Note: the PDK is modified. The flow below ran on IHP SG13G2 with a modified .lib file, in which the cells' delays, pin capacitances and power were randomly rescaled. The results are therefore not those of the original IHP SG13G2. The other PDK files (.lef, .gds, wire RC) are unchanged.

## src/rtl/vend_pkg.sv

```systemverilog
// Shared types, coin/selection encodings and pricing
// for the coffee vending controller.
package vend_pkg;

  localparam int CREDIT_W_DEF = 5;

  typedef logic [2:0] state_t;

  localparam state_t S_IDLE     = 3'd0;
  localparam state_t S_COLLECT  = 3'd1;
  localparam state_t S_DISPENSE = 3'd2;
  localparam state_t S_CHANGE   = 3'd3;
  localparam state_t S_REFUND   = 3'd4;

  localparam logic [3:0] COIN_1  = 4'd1;
  localparam logic [3:0] COIN_2  = 4'd2;
  localparam logic [3:0] COIN_5  = 4'd5;
  localparam logic [3:0] COIN_10 = 4'd10;

  localparam logic [1:0] SEL_FILTER  = 2'b00;
  localparam logic [1:0] SEL_BLACK   = 2'b01;
  localparam logic [1:0] SEL_BRU     = 2'b10;
  localparam logic [1:0] SEL_NESCAFE = 2'b11;

  function automatic logic [3:0] price_of(
    input logic [1:0] sel
  );
    logic [3:0] p;
    p = 4'd0;
    unique case (sel)
      SEL_FILTER:  p = 4'd2;
      SEL_BLACK:   p = 4'd1;
      SEL_BRU:     p = 4'd5;
      SEL_NESCAFE: p = 4'd10;
      default:     p = 4'd0;
    endcase
    return p;
  endfunction

endpackage

```

## src/rtl/vend_if.sv

```systemverilog
// Customer/dispenser side signals of the vending
// controller, with master (driver) and slave views.
interface vend_if
  import vend_pkg::*;
#(
  parameter int CREDIT_W = CREDIT_W_DEF
);
  logic                coin_valid;
  logic [3:0]          coin_val;
  logic                sel_valid;
  logic [1:0]          coffee_sel;
  logic                cancel;
  logic                disp_done;
  logic                disp_req;
  logic                change_valid;
  logic [CREDIT_W-1:0] change_amt;
  logic                coin_reject;
  logic                LED_Green;
  logic                LED_Yellow;

  modport master (
    output coin_valid, coin_val, sel_valid,
    output coffee_sel, cancel, disp_done,
    input  disp_req, change_valid, change_amt,
    input  coin_reject, LED_Green, LED_Yellow
  );

  modport slave (
    input  coin_valid, coin_val, sel_valid,
    input  coffee_sel, cancel, disp_done,
    output disp_req, change_valid, change_amt,
    output coin_reject, LED_Green, LED_Yellow
  );
endinterface

```

## src/rtl/vend_credit_acc.sv

```systemverilog
// Coin legality decode and credit accumulator; the
// FSM decides when coins may add and when to clear.
module vend_credit_acc
  import vend_pkg::*;
#(
  parameter int CREDIT_W = CREDIT_W_DEF
) (
  input  logic                clk,
  input  logic                rst,
  input  logic                clr,
  input  logic                add_en,
  input  logic                coin_valid,
  input  logic [3:0]          coin_val,
  output logic                coin_acc,
  output logic [CREDIT_W-1:0] credit,
  output logic [CREDIT_W-1:0] credit_nxt
);

  logic coin_legal;

  // only the four denominations are accepted
  always_comb begin
    coin_legal = 1'b0;
    case (coin_val)
      COIN_1, COIN_2, COIN_5, COIN_10:
        coin_legal = 1'b1;
      default: coin_legal = 1'b0;
    endcase
  end

  assign coin_acc = coin_valid & coin_legal & add_en;

  // clear wins over add; otherwise hold
  always_comb begin
    credit_nxt = credit;
    if (clr)
      credit_nxt = '0;
    else if (coin_acc)
      credit_nxt = credit + CREDIT_W'(coin_val);
  end

  // credit register
  always_ff @(posedge clk or negedge rst) begin
    if (!rst)
      credit <= '0;
    else
      credit <= credit_nxt;
  end

endmodule

```

## src/rtl/vend_controller.sv

```systemverilog
// Coffee vending FSM: selection, coin collection,
// dispense handshake, change and refund/timeout.
module vend_controller
  import vend_pkg::*;
#(
  parameter int TIMEOUT_CYCLES = 1000,
  parameter int CREDIT_W       = CREDIT_W_DEF
) (
  input logic clk,
  input logic rst,
  vend_if.slave bus
);

  localparam int TW =
    (TIMEOUT_CYCLES > 1) ? $clog2(TIMEOUT_CYCLES) : 1;

  logic [1:0]          rst_sync;
  logic                run;
  state_t              state;
  state_t              nxt;
  logic [CREDIT_W-1:0] price;
  logic [CREDIT_W-1:0] credit;
  logic [CREDIT_W-1:0] credit_nxt;
  logic [TW-1:0]       timer;
  logic                coin_acc;
  logic                start;
  logic                add_en;
  logic                timeout;
  logic                disp_req_q;
  logic                chg_v_q;
  logic [CREDIT_W-1:0] chg_amt_q;
  logic                rej_q;
  logic                led_g_q;
  logic                led_y_q;

  // reset release is retimed before the FSM may move
  always_ff @(posedge clk or negedge rst) begin
    if (!rst)
      rst_sync <= 2'b00;
    else
      rst_sync <= {rst_sync[0], 1'b1};
  end

  assign run     = rst_sync[1];
  assign start   = (state == S_IDLE) & run & bus.sel_valid;
  assign add_en  = (state == S_COLLECT) & (credit < price);
  assign timeout = timer == TW'(TIMEOUT_CYCLES - 1);

  vend_credit_acc #(
    .CREDIT_W (CREDIT_W)
  ) u_acc (
    .clk        (clk),
    .rst        (rst),
    .clr        (start),
    .add_en     (add_en),
    .coin_valid (bus.coin_valid),
    .coin_val   (bus.coin_val),
    .coin_acc   (coin_acc),
    .credit     (credit),
    .credit_nxt (credit_nxt)
  );

  // next state; cancel outranks price reached
  always_comb begin
    nxt = state;
    case (state)
      S_IDLE:
        if (start) nxt = S_COLLECT;
      S_COLLECT:
        if (bus.cancel)
          nxt = S_REFUND;
        else if (credit >= price)
          nxt = S_DISPENSE;
        else if (timeout && !coin_acc)
          nxt = S_REFUND;
      S_DISPENSE:
        if (bus.disp_done)
          nxt = (credit > price) ? S_CHANGE : S_IDLE;
      S_CHANGE: nxt = S_IDLE;
      S_REFUND: nxt = S_IDLE;
      default:  nxt = S_IDLE;
    endcase
  end

  // idle timer, restarted by every accepted coin
  always_ff @(posedge clk or negedge rst) begin
    if (!rst)
      timer <= '0;
    else if (state != S_COLLECT || coin_acc)
      timer <= '0;
    else
      timer <= timer + TW'(1);
  end

  // state, price and registered outputs
  always_ff @(posedge clk or negedge rst) begin
    if (!rst) begin
      state      <= S_IDLE;
      price      <= '0;
      disp_req_q <= 1'b0;
      led_y_q    <= 1'b0;
      led_g_q    <= 1'b1;
      chg_v_q    <= 1'b0;
      chg_amt_q  <= '0;
      rej_q      <= 1'b0;
    end else begin
      state      <= nxt;
      if (start)
        price <= CREDIT_W'(price_of(bus.coffee_sel));
      disp_req_q <= nxt == S_DISPENSE;
      led_y_q    <= nxt == S_DISPENSE;
      led_g_q    <= nxt == S_IDLE;
      rej_q      <= bus.coin_valid & ~coin_acc;
      chg_v_q    <= (nxt == S_CHANGE) |
                    ((nxt == S_REFUND) &
                     (credit_nxt != '0));
      if (nxt == S_CHANGE)
        chg_amt_q <= credit - price;
      else if (nxt == S_REFUND)
        chg_amt_q <= credit_nxt;
      else
        chg_amt_q <= '0;
    end
  end

  assign bus.disp_req     = disp_req_q;
  assign bus.LED_Yellow   = led_y_q;
  assign bus.LED_Green    = led_g_q;
  assign bus.change_valid = chg_v_q;
  assign bus.change_amt   = chg_amt_q;
  assign bus.coin_reject  = rej_q;

endmodule

```

## src/flat_wrapper.sv

```systemverilog
// flat-port wrapper written by rule: the top's interface ports become plain ports
module vend_controller_flat import vend_pkg::*;
#(
  parameter int TIMEOUT_CYCLES = 1000,
  parameter int CREDIT_W       = CREDIT_W_DEF
)
  (clk, rst, bus_coin_valid, bus_coin_val, bus_sel_valid, bus_coffee_sel, bus_cancel, bus_disp_done, bus_disp_req, bus_change_valid, bus_change_amt, bus_coin_reject, bus_LED_Green, bus_LED_Yellow);
  vend_if #(.CREDIT_W(CREDIT_W)) bus_i ();
  input logic clk;
  input logic rst;
  input wire logic [$bits(bus_i.coin_valid)-1:0] bus_coin_valid;
  input wire logic [$bits(bus_i.coin_val)-1:0] bus_coin_val;
  input wire logic [$bits(bus_i.sel_valid)-1:0] bus_sel_valid;
  input wire logic [$bits(bus_i.coffee_sel)-1:0] bus_coffee_sel;
  input wire logic [$bits(bus_i.cancel)-1:0] bus_cancel;
  input wire logic [$bits(bus_i.disp_done)-1:0] bus_disp_done;
  output wire logic [$bits(bus_i.disp_req)-1:0] bus_disp_req;
  output wire logic [$bits(bus_i.change_valid)-1:0] bus_change_valid;
  output wire logic [$bits(bus_i.change_amt)-1:0] bus_change_amt;
  output wire logic [$bits(bus_i.coin_reject)-1:0] bus_coin_reject;
  output wire logic [$bits(bus_i.LED_Green)-1:0] bus_LED_Green;
  output wire logic [$bits(bus_i.LED_Yellow)-1:0] bus_LED_Yellow;
  assign bus_i.coin_valid = bus_coin_valid;
  assign bus_i.coin_val = bus_coin_val;
  assign bus_i.sel_valid = bus_sel_valid;
  assign bus_i.coffee_sel = bus_coffee_sel;
  assign bus_i.cancel = bus_cancel;
  assign bus_i.disp_done = bus_disp_done;
  assign bus_disp_req = bus_i.disp_req;
  assign bus_change_valid = bus_i.change_valid;
  assign bus_change_amt = bus_i.change_amt;
  assign bus_coin_reject = bus_i.coin_reject;
  assign bus_LED_Green = bus_i.LED_Green;
  assign bus_LED_Yellow = bus_i.LED_Yellow;
  vend_controller #(.TIMEOUT_CYCLES(TIMEOUT_CYCLES), .CREDIT_W(CREDIT_W)) u_core (.clk(clk), .rst(rst), .bus(bus_i));
endmodule
```

## config.mk

```make
export PLATFORM = ihp-sg13g2
export DESIGN_NAME = vend_controller_flat
export DESIGN_NICKNAME = d
export VERILOG_FILES = /design/src/rtl/vend_pkg.sv /design/src/rtl/vend_if.sv /design/src/rtl/vend_credit_acc.sv /design/src/rtl/vend_controller.sv /design/src/flat_wrapper.sv
export SDC_FILE = /design/constraint.sdc
export NUM_CORES = 1
export LEC_CHECK = 0
export BUFFER_PORTS_ARGS = -buffer_cell sg13g2_buf_2
export CAP_MARGIN = 20
export CORE_UTILIZATION = 55
export CTS_CLUSTER_SIZE = 6
export DETAILED_ROUTE_END_ITERATION = 7
export LIB_FILES = /design/modified/sg13g2_stdcell_typ_1p20V_25C.lib
export PLACE_DENSITY_LB_ADDON = 0.15
export SETUP_SLACK_MARGIN = 0.1
export SYNTH_ARGS = -nofsm -noshare
export SYNTH_HDL_FRONTEND = slang
export SYNTH_SLANG_ARGS = --single-unit
export TNS_END_PERCENT = 50
```

## constraint.sdc

```tcl
create_clock -name clk -period 2.6 [get_ports clk]
set_input_delay 0.65 -clock clk [delete_from_list [all_inputs] [get_ports clk]]
set_output_delay 0.65 -clock clk [all_outputs]
set_load 0.005 [all_outputs]
```

## ihp-sg13g2_excerpts/config.mk

```make
# Excerpt of ihp-sg13g2/config.mk
# The design's config.mk overrides what is set with ?=.
export DONT_USE_CELLS += \
sg13g2_lgcp_1 \
sg13g2_sighold \
sg13g2_slgcp_1 \
sg13g2_dfrbp_2
export IO_PLACER_V ?= Metal2
export IO_PLACER_H ?= Metal3
export CORE_MARGIN ?= 17.5
export PLACE_DENSITY ?= 0.65
export MIN_ROUTING_LAYER    ?= Metal2
export MAX_ROUTING_LAYER    ?= Metal5
```

## ihp-sg13g2_excerpts/tech.lef

```lef
# Excerpt of ihp-sg13g2/lef/sg13g2_tech.lef
LAYER Metal1
  TYPE ROUTING ;
  DIRECTION HORIZONTAL ;
  PITCH 0.42 ;
  WIDTH 0.16 ;
END Metal1
LAYER Metal2
  TYPE ROUTING ;
  DIRECTION VERTICAL ;
  PITCH 0.48 ;
  WIDTH 0.20 ;
END Metal2
LAYER Metal3
  TYPE ROUTING ;
  DIRECTION HORIZONTAL ;
  PITCH 0.42 ;
  WIDTH 0.20 ;
END Metal3
LAYER Metal4
  TYPE ROUTING ;
  DIRECTION VERTICAL ;
  PITCH 0.48 ;
  WIDTH 0.20 ;
END Metal4
LAYER Metal5
  TYPE ROUTING ;
  DIRECTION HORIZONTAL ;
  PITCH 0.42 ;
  WIDTH 0.20 ;
END Metal5
# Excerpt of ihp-sg13g2/lef/sg13g2_stdcell.lef
SITE CoreSite
  CLASS CORE ;
  SIZE 0.48 BY 3.78 ;
END CoreSite
```

## ihp-sg13g2_excerpts/setRC.tcl

```tcl
# Excerpt of ihp-sg13g2/setRC.tcl
# Resistance in kohm and capacitance in pF, per um of wire. Final timing uses extracted values instead.
set_layer_rc -layer Metal2 -resistance 2.53519E-03 -capacitance 1.69121E-04
set_layer_rc -layer Metal3 -resistance 1.54329E-03 -capacitance 1.82832E-04
set_layer_rc -layer Metal4 -resistance 6.31424E-04 -capacitance 1.66454E-04
set_layer_rc -layer Metal5 -resistance 6.84051E-04 -capacitance 8.57431E-05
set_wire_rc -signal -resistance 2.07259E-03 -capacitance 1.73072E-04
set_wire_rc -clock -resistance 2.48603E-03 -capacitance 1.44812E-04
```

## ihp-sg13g2_excerpts/modified/cells.lib

```liberty
/* modified .lib: these are not the original PDK's values */
/* Excerpt of the modified library that the flow read. Cells: for some kinds of gate, the type with
   the most instances after synthesis of run 1. It also covers part of the worst setup path after
   synthesis of run 1. Some of that path's arcs have their delay table, with only the index points
   near the path's slews and loads. Of an arc's conditions, only those that set its delay on the
   path are kept. Further tables are examples, with their first few index points only. Everything
   else is left out. */
/* /design/modified/sg13g2_stdcell_typ_1p20V_25C.lib (modified) */
library (sg13g2_stdcell_typ_1p20V_25C) {
  delay_model : table_lookup;
  capacitive_load_unit (1,pf);
  leakage_power_unit : "1pW";
  time_unit : "1ns";
  voltage_unit : "1V";
  nom_voltage : 1.2;
  power_lut_template (POWER_7x7ds1) {
    variable_1 : input_transition_time;
    variable_2 : total_output_net_capacitance;
  }
  lu_table_template (TIMING_DELAY_7x7ds1) {
    variable_1 : input_net_transition;
    variable_2 : total_output_net_capacitance;
  }
  power_lut_template (passive_POWER_7x1ds1) {
    variable_1 : input_transition_time;
  }
  cell (sg13g2_a21o_1) {
    area : 12.7008;
    cell_leakage_power : 278.601;
    pin (X) {
      direction : "output";
      function : "((A1*A2)+B1)";
      max_capacitance : 0.3;
    }
    pin (A1) {
      direction : "input";
      capacitance : 0.0026904;
      rise_capacitance : 0.00268288;
      fall_capacitance : 0.00269794;
    }
    pin (A2) {
      direction : "input";
      capacitance : 0.00277927;
      rise_capacitance : 0.00282288;
      fall_capacitance : 0.00273565;
    }
    pin (B1) {
      direction : "input";
      capacitance : 0.00260531;
      rise_capacitance : 0.002669;
      fall_capacitance : 0.00254164;
    }
  }
  cell (sg13g2_a221oi_1) {
    area : 14.5152;
    pin (Y) {
      direction : "output";
      function : "!((A1*A2)+(B1*B2)+C1)";
      max_capacitance : 0.3;
      timing () {
        related_pin : "C1";
        timing_sense : negative_unate;
        timing_type : combinational;
        when : "(!A1 * !A2 * B1 * !B2)";
        cell_rise (TIMING_DELAY_7x7ds1) {
          index_1 ("0.0186, 0.0966");
          index_2 ("0.001, 0.0234");
          values ( \
            "0.0888197, 0.332712", \
            "0.130281, 0.379863" \
          );
        }
      }
    }
    pin (A1) {
      direction : "input";
      capacitance : 0.00293688;
      rise_capacitance : 0.00291184;
      fall_capacitance : 0.00296193;
    }
    pin (A2) {
      direction : "input";
      capacitance : 0.00297245;
      rise_capacitance : 0.00302025;
      fall_capacitance : 0.00292465;
    }
    pin (B1) {
      direction : "input";
      capacitance : 0.00289528;
      rise_capacitance : 0.00288705;
      fall_capacitance : 0.00290352;
    }
    pin (B2) {
      direction : "input";
      capacitance : 0.00299038;
      rise_capacitance : 0.0030544;
      fall_capacitance : 0.00292638;
    }
    pin (C1) {
      direction : "input";
      capacitance : 0.00282734;
      rise_capacitance : 0.00290404;
      fall_capacitance : 0.00275065;
    }
  }
  cell (sg13g2_and2_1) {
    area : 9.072;
    pin (X) {
      direction : "output";
      function : "(A*B)";
      max_capacitance : 0.3;
      timing () {
        related_pin : "B";
        timing_sense : positive_unate;
        timing_type : combinational;
        cell_rise (TIMING_DELAY_7x7ds1) {
          index_1 ("0.0186, 0.0966, 0.174");
          index_2 ("0.0234, 0.039, 0.0648");
          values ( \
            "0.220737, 0.289609, 0.402763", \
            "0.270834, 0.339795, 0.452994", \
            "0.30603, 0.375081, 0.488487" \
          );
        }
      }
    }
    pin (A) {
      direction : "input";
      capacitance : 0.0030765;
      rise_capacitance : 0.00307869;
      fall_capacitance : 0.0030743;
    }
    pin (B) {
      direction : "input";
      capacitance : 0.00306871;
      rise_capacitance : 0.00313329;
      fall_capacitance : 0.00300412;
    }
  }
  cell (sg13g2_and4_1) {
    area : 14.5152;
    cell_leakage_power : 192.924;
    pin (X) {
      direction : "output";
      function : "(A*B*C*D)";
      max_capacitance : 0.3;
      timing () {
        related_pin : "C";
        timing_sense : positive_unate;
        timing_type : combinational;
        cell_rise (TIMING_DELAY_7x7ds1) {
          index_1 ("0.0186, 0.0966");
          index_2 ("0.001, 0.0234");
          values ( \
            "0.21437, 0.345849", \
            "0.259096, 0.391033" \
          );
        }
      }
    }
    pin (A) {
      direction : "input";
      capacitance : 0.00286742;
      rise_capacitance : 0.00285124;
      fall_capacitance : 0.0028836;
    }
    pin (B) {
      direction : "input";
      capacitance : 0.00301991;
      rise_capacitance : 0.00306161;
      fall_capacitance : 0.00297819;
    }
    pin (C) {
      direction : "input";
      capacitance : 0.00301434;
      rise_capacitance : 0.00306731;
      fall_capacitance : 0.00296137;
    }
    pin (D) {
      direction : "input";
      capacitance : 0.00302397;
      rise_capacitance : 0.00308837;
      fall_capacitance : 0.00295956;
    }
  }
  cell (sg13g2_buf_1) {
    area : 7.2576;
    cell_leakage_power : 260.348;
    pin (X) {
      direction : "output";
      function : "A";
      max_capacitance : 0.3;
      timing () {
        related_pin : "A";
        timing_sense : positive_unate;
        timing_type : combinational;
        cell_rise (TIMING_DELAY_7x7ds1) {
          index_1 ("0.0186, 0.0966, 0.174");
          index_2 ("0.001, 0.0234, 0.039");
          values ( \
            "0.0487069, 0.113009, 0.155713", \
            "0.0813148, 0.146243, 0.189017", \
            "0.101712, 0.167363, 0.210056" \
          );
        }
      }
    }
    pin (A) {
      direction : "input";
      capacitance : 0.00237656;
      rise_capacitance : 0.00240737;
      fall_capacitance : 0.00234575;
    }
  }
  cell (sg13g2_dfrbpq_1) {
    area : 48.9888;
    cell_leakage_power : 1102.71;
    pin (Q) {
      direction : "output";
      function : "IQ";
      max_capacitance : 0.3;
      timing () {
        related_pin : "CLK";
        timing_sense : non_unate;
        timing_type : rising_edge;
        cell_rise (TIMING_DELAY_7x7ds1) {
          index_1 ("0.0186, 0.0966, 0.174");
          index_2 ("0.001, 0.0234");
          values ( \
            "0.171943, 0.243712", \
            "0.213271, 0.285672", \
            "0.241507, 0.313775" \
          );
        }
      }
    }
    pin (CLK) {
      direction : "input";
      capacitance : 0.0034621;
      rise_capacitance : 0.00371169;
      fall_capacitance : 0.00317091;
      internal_power () {
        rise_power (passive_POWER_7x1ds1) {
          index_1 ("0.0186, 0.0966, 0.174");
          values ( \
            "0.0114887, 0.0110869, 0.0111144" \
          );
        }
      }
    }
    pin (D) {
      direction : "input";
      capacitance : 0.00177452;
      rise_capacitance : 0.00176191;
      fall_capacitance : 0.00178715;
    }
    pin (RESET_B) {
      direction : "input";
      capacitance : 0.00635832;
      rise_capacitance : 0.00637074;
      fall_capacitance : 0.00634798;
    }
    ff (IQ,IQN) {
      clear : "RESET_B'";
      clocked_on : "CLK";
      next_state : "D";
    }
  }
  cell (sg13g2_inv_1) {
    area : 5.4432;
    cell_leakage_power : 78.754;
    pin (Y) {
      direction : "output";
      function : "!(A)";
      max_capacitance : 0.3;
      timing () {
        related_pin : "A";
        timing_sense : negative_unate;
        timing_type : combinational;
        cell_rise (TIMING_DELAY_7x7ds1) {
          index_1 ("0.0186, 0.0966");
          index_2 ("0.001, 0.0234, 0.039");
          values ( \
            "0.0199478, 0.08235, 0.124293", \
            "0.0386384, 0.123558, 0.167172" \
          );
        }
      }
    }
    pin (A) {
      direction : "input";
      capacitance : 0.00301082;
      rise_capacitance : 0.00306516;
      fall_capacitance : 0.0029565;
    }
  }
  cell (sg13g2_mux2_1) {
    area : 18.144;
    cell_leakage_power : 312.851;
    pin (X) {
      direction : "output";
      function : "(!S*A0)+(S*A1)";
      max_capacitance : 0.3;
      timing () {
        related_pin : "S";
        timing_sense : positive_unate;
        timing_type : combinational;
        when : "(!A0 * A1)";
        cell_fall (TIMING_DELAY_7x7ds1) {
          index_1 ("0.174, 0.3294");
          index_2 ("0.001, 0.0234");
          values ( \
            "0.20086, 0.285166", \
            "0.243026, 0.331559" \
          );
        }
      }
    }
    pin (A0) {
      direction : "input";
      capacitance : 0.0030308;
      rise_capacitance : 0.00307708;
      fall_capacitance : 0.00298451;
    }
    pin (A1) {
      direction : "input";
      capacitance : 0.00314422;
      rise_capacitance : 0.00319032;
      fall_capacitance : 0.00309813;
    }
    pin (S) {
      direction : "input";
      capacitance : 0.00550484;
      rise_capacitance : 0.00555528;
      fall_capacitance : 0.00545439;
    }
  }
  cell (sg13g2_nand2_1) {
    area : 7.2576;
    cell_leakage_power : 129.993;
    pin (Y) {
      direction : "output";
      function : "!(A*B)";
      max_capacitance : 0.3;
    }
    pin (A) {
      direction : "input";
      capacitance : 0.00334768;
      rise_capacitance : 0.00339606;
      fall_capacitance : 0.0032993;
    }
    pin (B) {
      direction : "input";
      capacitance : 0.00345462;
      rise_capacitance : 0.00359139;
      fall_capacitance : 0.00331783;
    }
  }
  cell (sg13g2_nand4_1) {
    area : 10.8864;
    pin (Y) {
      direction : "output";
      function : "!(A*B*C*D)";
      max_capacitance : 0.3;
      timing () {
        related_pin : "B";
        timing_sense : negative_unate;
        timing_type : combinational;
        cell_fall (TIMING_DELAY_7x7ds1) {
          index_1 ("0.0186, 0.0966, 0.174, 0.3294");
          index_2 ("0.001, 0.0234");
          values ( \
            "0.125353, 0.438588", \
            "0.170904, 0.494956", \
            "0.203343, 0.548407", \
            "0.250216, 0.645617" \
          );
        }
      }
    }
    pin (A) {
      direction : "input";
      capacitance : 0.00333039;
      rise_capacitance : 0.00336687;
      fall_capacitance : 0.00329391;
    }
    pin (B) {
      direction : "input";
      capacitance : 0.00349199;
      rise_capacitance : 0.0036041;
      fall_capacitance : 0.00337988;
    }
    pin (C) {
      direction : "input";
      capacitance : 0.00351372;
      rise_capacitance : 0.00364057;
      fall_capacitance : 0.00338688;
    }
    pin (D) {
      direction : "input";
      capacitance : 0.00347923;
      rise_capacitance : 0.00362067;
      fall_capacitance : 0.00333781;
    }
  }
  cell (sg13g2_nor2_1) {
    area : 7.2576;
    cell_leakage_power : 101.996;
    pin (Y) {
      direction : "output";
      function : "!(A+B)";
      max_capacitance : 0.3;
      timing () {
        related_pin : "A";
        timing_sense : negative_unate;
        timing_type : combinational;
        cell_rise (TIMING_DELAY_7x7ds1) {
          index_1 ("0.0186, 0.0966, 0.174");
          index_2 ("0.001, 0.0234");
          values ( \
            "0.059566, 0.245542", \
            "0.0931671, 0.289737", \
            "0.111425, 0.328298" \
          );
        }
      }
      internal_power () {
        related_pin : "B";
        rise_power (POWER_7x7ds1) {
          index_1 ("0.0186, 0.0966, 0.174");
          index_2 ("0.001, 0.0234");
          values ( \
            "0.0021685, 0.0025741", \
            "0.00208752, 0.0023282", \
            "0.00223711, 0.00230673" \
          );
        }
      }
    }
    pin (A) {
      direction : "input";
      capacitance : 0.00322312;
      rise_capacitance : 0.00319291;
      fall_capacitance : 0.00325333;
    }
    pin (B) {
      direction : "input";
      capacitance : 0.0030942;
      rise_capacitance : 0.00317234;
      fall_capacitance : 0.00301606;
    }
  }
  cell (sg13g2_o21ai_1) {
    area : 9.072;
    cell_leakage_power : 277.342;
    pin (Y) {
      direction : "output";
      function : "!((A1+A2)*B1)";
      max_capacitance : 0.3;
      timing () {
        related_pin : "A2";
        timing_sense : negative_unate;
        timing_type : combinational;
        cell_fall (TIMING_DELAY_7x7ds1) {
          index_1 ("0.0966, 0.174");
          index_2 ("0.001, 0.0234");
          values ( \
            "0.0732018, 0.197427", \
            "0.0880674, 0.231253" \
          );
        }
      }
    }
    pin (A1) {
      direction : "input";
      capacitance : 0.00330412;
      rise_capacitance : 0.0033949;
      fall_capacitance : 0.00321334;
    }
    pin (A2) {
      direction : "input";
      capacitance : 0.00327379;
      rise_capacitance : 0.00345699;
      fall_capacitance : 0.00309059;
    }
    pin (B1) {
      direction : "input";
      capacitance : 0.00314544;
      rise_capacitance : 0.00323363;
      fall_capacitance : 0.00305725;
    }
  }
  cell (sg13g2_or4_1) {
    area : 14.5152;
    cell_leakage_power : 287.933;
    pin (X) {
      direction : "output";
      function : "(A+B+C+D)";
      max_capacitance : 0.3;
      timing () {
        related_pin : "A";
        timing_sense : positive_unate;
        timing_type : combinational;
        cell_rise (TIMING_DELAY_7x7ds1) {
          index_1 ("0.0186, 0.0966");
          index_2 ("0.001, 0.0234, 0.039");
          values ( \
            "0.124292, 0.252431, 0.333732", \
            "0.203559, 0.331417, 0.412745" \
          );
        }
      }
    }
    pin (A) {
      direction : "input";
      capacitance : 0.00238082;
      rise_capacitance : 0.00239294;
      fall_capacitance : 0.00236871;
    }
    pin (B) {
      direction : "input";
      capacitance : 0.00229738;
      rise_capacitance : 0.00232967;
      fall_capacitance : 0.0022651;
    }
    pin (C) {
      direction : "input";
      capacitance : 0.00226724;
      rise_capacitance : 0.00231414;
      fall_capacitance : 0.00222035;
    }
    pin (D) {
      direction : "input";
      capacitance : 0.00219171;
      rise_capacitance : 0.00228764;
      fall_capacitance : 0.00209577;
    }
  }
  cell (sg13g2_tiehi) {
    area : 7.2576;
    cell_leakage_power : 132.391;
    pin (L_HI) {
      direction : "output";
      function : "1";
    }
  }
  cell (sg13g2_xnor2_1) {
    area : 14.5152;
    cell_leakage_power : 483.022;
    pin (Y) {
      direction : "output";
      function : "!(A^B)";
      max_capacitance : 0.3;
      timing () {
        related_pin : "A";
        timing_sense : non_unate;
        timing_type : combinational;
        cell_rise (TIMING_DELAY_7x7ds1) {
          index_1 ("0.0186, 0.0966, 0.174");
          index_2 ("0.001, 0.0234, 0.039");
          values ( \
            "0.0641874, 0.21997, 0.326089", \
            "0.0966866, 0.257928, 0.364477", \
            "0.116876, 0.290713, 0.398183" \
          );
        }
      }
      internal_power () {
        related_pin : "B";
        rise_power (POWER_7x7ds1) {
          index_1 ("0.0186, 0.0966, 0.174");
          index_2 ("0.001, 0.0234, 0.039");
          values ( \
            "0.0104206, 0.0103773, 0.0101409", \
            "0.00997889, 0.0101854, 0.0101352", \
            "0.0099862, 0.0102037, 0.0101316" \
          );
        }
      }
    }
    pin (A) {
      direction : "input";
      capacitance : 0.00708346;
      rise_capacitance : 0.00712527;
      fall_capacitance : 0.00704164;
    }
    pin (B) {
      direction : "input";
      capacitance : 0.00641127;
      rise_capacitance : 0.00643811;
      fall_capacitance : 0.00638443;
    }
  }
}
```

# results with the modified .lib
# Cells and area after synthesis of run 1, for the excerpt's cell types

Instances and area:

| cell type                     | number | total area (µm²) |
|---|---|---|
| nor2_1                        | 34     | 246.8 |
| dfrbpq_1                      | 33     | 1616.6 |
| xnor2_1                       | 13     | 188.7 |
| o21ai_1                       | 12     | 108.9 |
| nand2_1                       | 12     | 87.1 |
| inv_1                         | 11     | 59.9 |
| a21o_1                        | 7      | 88.9 |
| nand4_1                       | 6      | 65.3 |
| and4_1                        | 4      | 58.1 |
| and2_1                        | 4      | 36.3 |
| mux2_1                        | 3      | 54.4 |
| a221oi_1                      | 3      | 43.5 |
| buf_1                         | 3      | 21.8 |
| or4_1                         | 1      | 14.5 |
| tiehi                         | 1      | 7.3 |
| types not in the excerpt (18) | 53     | 635.0 |
| total                         | 200    | 3333.0 |

# Worst setup path after synthesis of run 1, arc by arc

No wires, ideal clock.

Path kind: input-to-reg
Input arrival: 0.6500 ns

Arcs:

| cell type | pins    | edge in and out | slew at the input (ns) | load (pF) | arc delay (ns) |
|---|---|---|---|---|---|
| and4_1    | C -> X  | rise -> rise    | 0.0000                 | 0.0062    | 0.2342 |
| and2_1    | B -> X  | rise -> rise    | 0.0811                 | 0.0244    | 0.2653 |
| nand4_1   | B -> Y  | rise -> fall    | 0.1729                 | 0.0054    | 0.2714 |
| mux2_1    | S -> X  | fall -> fall    | 0.2002                 | 0.0078    | 0.2339 |
| a221oi_1  | C1 -> Y | fall -> rise    | 0.0617                 | 0.0035    | 0.1388 |
| o21ai_1   | A2 -> Y | rise -> fall    | 0.1689                 | 0.0018    | 0.0921 |

Arrival time: 1.8857 ns
Data required time: 2.4542 ns
Slack: 0.5684 ns

# results with the modified .lib
==> results of run 1 <==
[worst max-delay path, delay by kind of cell, from the launching register on]
family          cells  cell delay (ns)
simple gates        2             0.43
buf+inv             1             0.24
flops               1             0.30
compound gates      5             1.17
[metal layers]
metal   wire [µm]  share of wire (%)  up-vias
Metal2       2900                 52      676
Metal4        219                3.9        0
Metal1          -                  -      781
Metal5          0                  0        -
Metal3       2470                 44       38
[cell type report]
class	instances	area (µm²)	area share (%)
Timing Repair Buffer	32	270	7.25
Multi-Input combinational cell	148	1530	41.1
Tie cell	1	7.26	0.195
Clock buffer	16	232	6.23
Inverter	12	70.8	1.90
Sequential cell	33	1620	43.3
[final timing paths]
kind / depth (start not counted) / slack [ns] / from / end
max in group asynchronous: 3 / 1.36 / rst / u_core.timer[7]
worst max register to register: 8 / 0.32 / u_core.u_acc.credit[0] / u_core.bus.change_valid
min in group asynchronous: 1 / 0.66 / rst / u_core.price[2]
worst min-delay path: 0 / 0.22 / u_core.rst_sync[0] / u_core.rst_sync[1]
worst max-delay path: 8 / 0.32 / u_core.u_acc.credit[0] / u_core.bus.change_valid
worst min register to register: 0 / 0.22 / u_core.rst_sync[0] / u_core.rst_sync[1]
[where the power goes]
part / total [µW] / internal (µW) / switching, µW
Sequential: 912 / 851 / 61.0
Clock: 379 / 234 / 144
Combinational: 510 / 234 / 276
[placed cells by master (no fill, tap or decap), types with 7 or more instances in the layout]
cell type,instances
inv_1,11
a21o_1,7
xor2_1,10
buf_2,21
nor2_1,34
buf_1,11
buf_4,16
o21ai_1,12
xnor2_1,13
nand3_1,11
dfrbpq_1,33
nand2_1,12
[per-stage QoR]
| stage | hold WS [ns] | power [µW] | utilization, % | worst slack [ns] | instances |
|---|---|---|---|---|---|
| global placement | 0.204 | 1420 | 59.9 | 0.246 | 226 |
| finish | 0.219 | 1800 | 63.9 | 0.319 | 242 |
| CTS | 0.219 | 1800 | 63.9 | 0.368 | 242 |
| global route | 0.227 | 1900 | 63.9 | 0.123 | 242 |
| detailed placement | 0.205 | 1420 | 59.9 | 0.197 | 226 |
| floorplan | 0.204 | 1340 | - | 0.568 | 200 |
[kinds of logic (layout without fill, tap and decap cells)]
family,count (synthesis),after routing
compound gates,31,31
xor+xnor,23,23
buf+inv,18,60
flops,33,33
mux,3,3
other cells,1,1
simple gates,91,91
[state kept, by name, summed over array words and instances, names as in the netlist]
signal,cells
u_core.bus.coin_reject,1
u_core.rst_sync,2
u_core.price,4
u_core.timer,10
u_core.u_acc.credit,5
u_core.bus.LED_Green,1
u_core.bus.change_valid,1
u_core.bus.change_amt,5
u_core.bus.disp_req,1
u_core.state,3
==> impl_metrics.csv, run 1 <==
group,metric,value,unit
outcome,status,"finished clean",
pwr,irDropWorstVdd,5090,µV
floorplan,initial_utilization,57.0,%
synth,synth.most_common_cell,"nor2_1",
global_route,grt_remaining_overflow,0,
route,wl_per_cell,23.1,µm
clocking,clkTransAtPathRegs,0.05,ns
clocking,insertion_delay,0.22,ns
job,cap_viol_max_count,0,
critical_path,critPathArrivalTime,2.36,ns
clocking,postCtsSetupBuffers,0,
global_route,grt_use_metal2,17.0,%
global_route,grt_pass1_vias,1510,
sta,grt_setup_unrepaired,"no",
route,viasPerCell,6.18,
synth,ys_seq_area_share,48.5,%
global_route,grt_util_all_layers,6.70,%
clocking,cts_sinks,33,
layout,fill_cells,299,
clocking,postCtsHoldBufs,0,
place,place.gp.congestion,0.478,
synth,yosys.area.top_type,"dfrbpq_1",
global_route,grt_use_metal4,0.306,%
critical_path,critPathKind,"reg -> reg",
floorplan,die_w,113,µm
sta,max_freq,0.438,GHz
route,dr.pass1.iters,4,
synth,synth_comb_area_leader,"simple AND/OR/NAND/NOR gates",
synth,synthCells,200,
critical_path,path_cells,"nor2b_2, a221oi_1, a221oi_1, buf_1, nand2_2, a21o_1, a221oi_1, o21ai_1",
layout,fin_nets,249,
route,vias,1495,
critical_path,cp.required,2.68,ns
layout,drive_gt1_share,18.2,%
sta,relSlewSlack,85.1,%
clocking,cts_tree,"built",
global_route,grt_max_degree,9,
layout,n_antenna_cell,0,
critical_path,slowest_delay,0.41,ns
synth,netlist_top_cells_count,"34 x nor2_1, 33 x dfrbpq_1, 13 x xnor2_1",
synth,synth.distinct_cells,33,
route,wirelength,5.59,mm
floorplan,tap_cells,0,
sta,drv_fanout,0,
synth,yosys_warnings,1,
synth,synthMuxAreaShare,1.63,%
clocking,cts_made_buffers,9,
global_route,grt_pass1_wl,9.16,mm
layout,syn_to_final_growth,11.9,%
sta,setup_tns,0,ns
synth,synth_compound_area_share,10.1,%
synth,synth.area.top_cells,"dfrbpq_1 49%, nor2_1 7.4%, xnor2_1 5.7%",
synth,synth_fp_nets,212,
pwr,power.leakage,0.334,µW
synth,netlist_area,0.00333,mm²
place,place_area,0.00350,mm²
place,dp_hpwl,4.43,mm
critical_path,crit_fanout,8,
synth,ys_ff_latch,33,
clocking,cts_resized,0,
global_route,grt_most_used_layer,"Metal2",
clocking,cts_root_buffer,"buf_4",
route,detail-route-antenna-nets,0,
global_route,grt.metal3_usage,10.4,%
synth,synth_area_per_cell,16.7,µm²
sta,worst_pin_slew,0.374,ns
floorplan,die_area,0.0127,mm²
sta,slew_violations,0,
pwr,power_density,483,mW/mm²
sta,finalCritPeriodShare,87.7,%
critical_path,crit_top_cell,"a221oi_1",
sta,hold_viol_final,0,
floorplan,row_count,20,
synth,synth-simple-area-share,24.3,%
sta,finalCriticalPeriod,2.28,ns
floorplan,coreArea,0.00584,mm²
critical_path,crit_slowest_cell,"a221oi_1",
synth,synth_ff_type,"dfrbpq_1",
critical_path,cp-end-kind,"flip-flop",
clocking,h-tree-depth,3,
place,port_buffers,21,
route,drc,0,
hold_path,hold_path_class,"reg -> reg",
floorplan,die_h,113,µm
critical_path,cp-start-kind,"flip-flop",
synth,synth-xor-area-share,10.0,%
clocking,clockBufferDepth,2,
floorplan,ios,22,
synth,yosysTopAreaCellShare,48.5,%
sta,fin_skew,0.00672,ns
route,drt_iter0_markers,224,
layout,stdcell_area,0.00373,mm²
sta,setup_viol,0,
global_route,grt_antenna_before_repair,0,
(Power assumes the default switching activity.)
==> inputs of run 2 (changes only) <==
==> constraint.sdc (replaced) <==
create_clock -name clk -period 2.6 [get_ports clk]
set_input_delay 0.52 -clock clk [delete_from_list [all_inputs] [get_ports clk]]
set_output_delay 0.52 -clock clk [all_outputs]
set_load 0.005 [all_outputs]
# results with the modified .lib
==> run 2 against run 1 <==
  * Utilization grew 0.25 points
  * Global-route usage about the same
  * Sequential cell count stayed put
  * Largest power group unchanged
  * Clock skew is 0.00054 ns lower
  * Die area did not move
==> impl_metrics.csv, run 2 (synthesis gave the netlist of run 1 again) <==
group,metric,value,unit
floorplan,row_count,20,
global_route,grt_pass1_wl,9.17,mm
clocking,cts_sinks,33,
route,drc,0,
layout,largest_reg_flops,10,
pwr,power_density,482,mW/mm²
sta,setup_tns,0,ns
global_route,grt_remaining_overflow,0,
layout,seq_area,0.00162,mm²
layout,syn_to_final_growth,12.4,%
layout,utilization,64.1,%
global_route,grt_util_all_layers,6.69,%
sta,finalCritPeriodShare,83.1,%
sta,max_freq,0.463,GHz
pwr,intPower,1320,µW
hold_path,hold_path_class,"reg -> reg",
sta,hold_viol_final,0,
place,dp_hpwl,4.35,mm
floorplan,die_w,113,µm
place,place.gp.congestion,0.475,
sta,grt_setup_unrepaired,"no",
critical_path,cp-start-kind,"flip-flop",
clocking,cts_root_buffer,"buf_4",
layout,multi_input_area,0.00153,mm²
job,cap_viol_max_count,0,
layout,fin_cells,244,
global_route,grt_max_degree,9,
place,place_inst,227,
pwr,power.leakage,0.330,µW
floorplan,die_h,113,µm
outcome,status,"finished clean",
sta,worst_pin_slew,0.406,ns
route,drt_iter0_markers,144,
clocking,clockBufferDepth,2,
route,viasPerCell,6.12,
global_route,grt_antenna_before_repair,0,
global_route,grt_pass1_vias,1478,
critical_path,critPathKind,"reg -> reg",
route,vias,1494,
sta,drv_fanout,0,
route,wirelength,5.45,mm
clocking,cts_tree,"built",
clocking,clkTransAtPathRegs,0.04,ns
floorplan,ios,22,
floorplan,initial_utilization,57.0,%
layout,largest-register,"u_core.timer",
critical_path,critPathArrivalTime,2.24,ns
pwr,power.share.sequential,50.4,%
sta,fin_skew,0.00618,ns
sta,slew_violations,0,
layout,fin_nets,251,
critical_path,cp.required,2.68,ns
route,dr.pass1.iters,4,
clocking,h-tree-depth,3,
clocking,cts_resized,0,
layout,n_antenna_cell,0,
critical_path,cp-end-kind,"flip-flop",
pwr,power.share.clock,20.9,%
clocking,insertion_delay,0.22,ns
floorplan,tap_cells,0,
pwr,power.switching,480,µW
place,port_buffers,21,
route,detail-route-antenna-nets,0,
critical_path,crit_fanout,8,
layout,layout_commonest_cell,"nor2_1",
sta,relSlewSlack,83.8,%
sta,setup_viol,0,
layout,drive_gt1_share,18.0,%
floorplan,coreArea,0.00584,mm²
pwr,combPwrFrac,28.7,%
critical_path,regToRegSetupSlack,0.44,ns
clocking,cts_made_buffers,9,
layout,fill_cells,297,
sta,finalCriticalPeriod,2.16,ns
pwr,swShare,26.6,%
route,wl_per_cell,22.3,µm
floorplan,die_area,0.0127,mm²
pwr,irDropWorstVdd,4230,µV
layout,layout_common_cells,"34 x nor2_1, 33 x dfrbpq_1, 21 x buf_2, 16 x buf_4",
run 2: metrics by stage:
| step | worst slack, ns | instance area (µm²) | total power [µW] | hold WS (ns) |
|---|---|---|---|---|
| 3_5_place_dp | 0.320 | 3510 | 1430 | 0.213 |
| 6_report | 0.440 | 3740 | 1800 | 0.222 |
| 4_1_cts | 0.340 | 3740 | 1800 | 0.226 |
| 5_1_grt | 0.162 | 3740 | 1900 | 0.231 |
| 2_1_floorplan | 0.698 | 3330 | 1340 | 0.204 |
| 3_3_place_gp | 0.313 | 3510 | 1410 | 0.209 |
run 2: final cells by class:
type | count | share of cell area (%)
clock buffers | 16 | 6.20
repair buffers | 34 | 7.61
flip-flops and latches | 33 | 43.2
multi-input cells | 148 | 40.9
tie cells | 1 | 0.194
inverters | 12 | 1.89
run 2: per-layer routing:
layer / vias up / global-route usage [%] / wire, µm
Metal5: - / 0 / 0
Metal4: 0 / 0 / 209
Metal3: 52 / 9.87 / 2350
Metal2: 659 / 17.9 / 2890
Metal1: 783 / - / -
run 2: path summary, 6_finish.rpt:
| kind | from | endpoint | cells after the start |
|---|---|---|---|
| hold / removal | u_core.rst_sync[0] | u_core.rst_sync[1] | 0 |
| setup reg to reg | u_core.price[0] | u_core.bus.change_valid | 8 |
| setup / recovery | u_core.price[0] | u_core.bus.change_valid | 8 |
| hold reg to reg | u_core.rst_sync[0] | u_core.rst_sync[1] | 0 |
| max in group asynchronous | rst | u_core.u_acc.credit[4] | 3 |
| min in group asynchronous | rst | u_core.bus.change_amt[0] | 1 |
run 2: critical path, cell delays in order (launching register included):
cell and delay [ns]:
dfrbpq_1 0.23, nor2b_2 0.24, a221oi_1 0.17, a221oi_1 0.31, buf_1 0.22, nand2_2 0.24, a21o_1 0.24, a221oi_1 0.27
o21ai_1 0.11
run 2: power by group through the flow:
stage,sequential [µW],combinational [µW],clock [µW]
final,909,518,377
after floorplan,901,439,0
after global placement,912,498,0
after global routing,917,576,406
after detailed placement,916,509,0
after CTS,908,511,384
run 2: repair_timing:
| action | in CTS | in global routing |
|---|---|---|
| endpoints found under the hold margin | 0 | 0 |
| hold buffers | 0 | 0 |
| setup endpoints to repair | 0 | 2 |
| setup buffers | 0 | 1 |
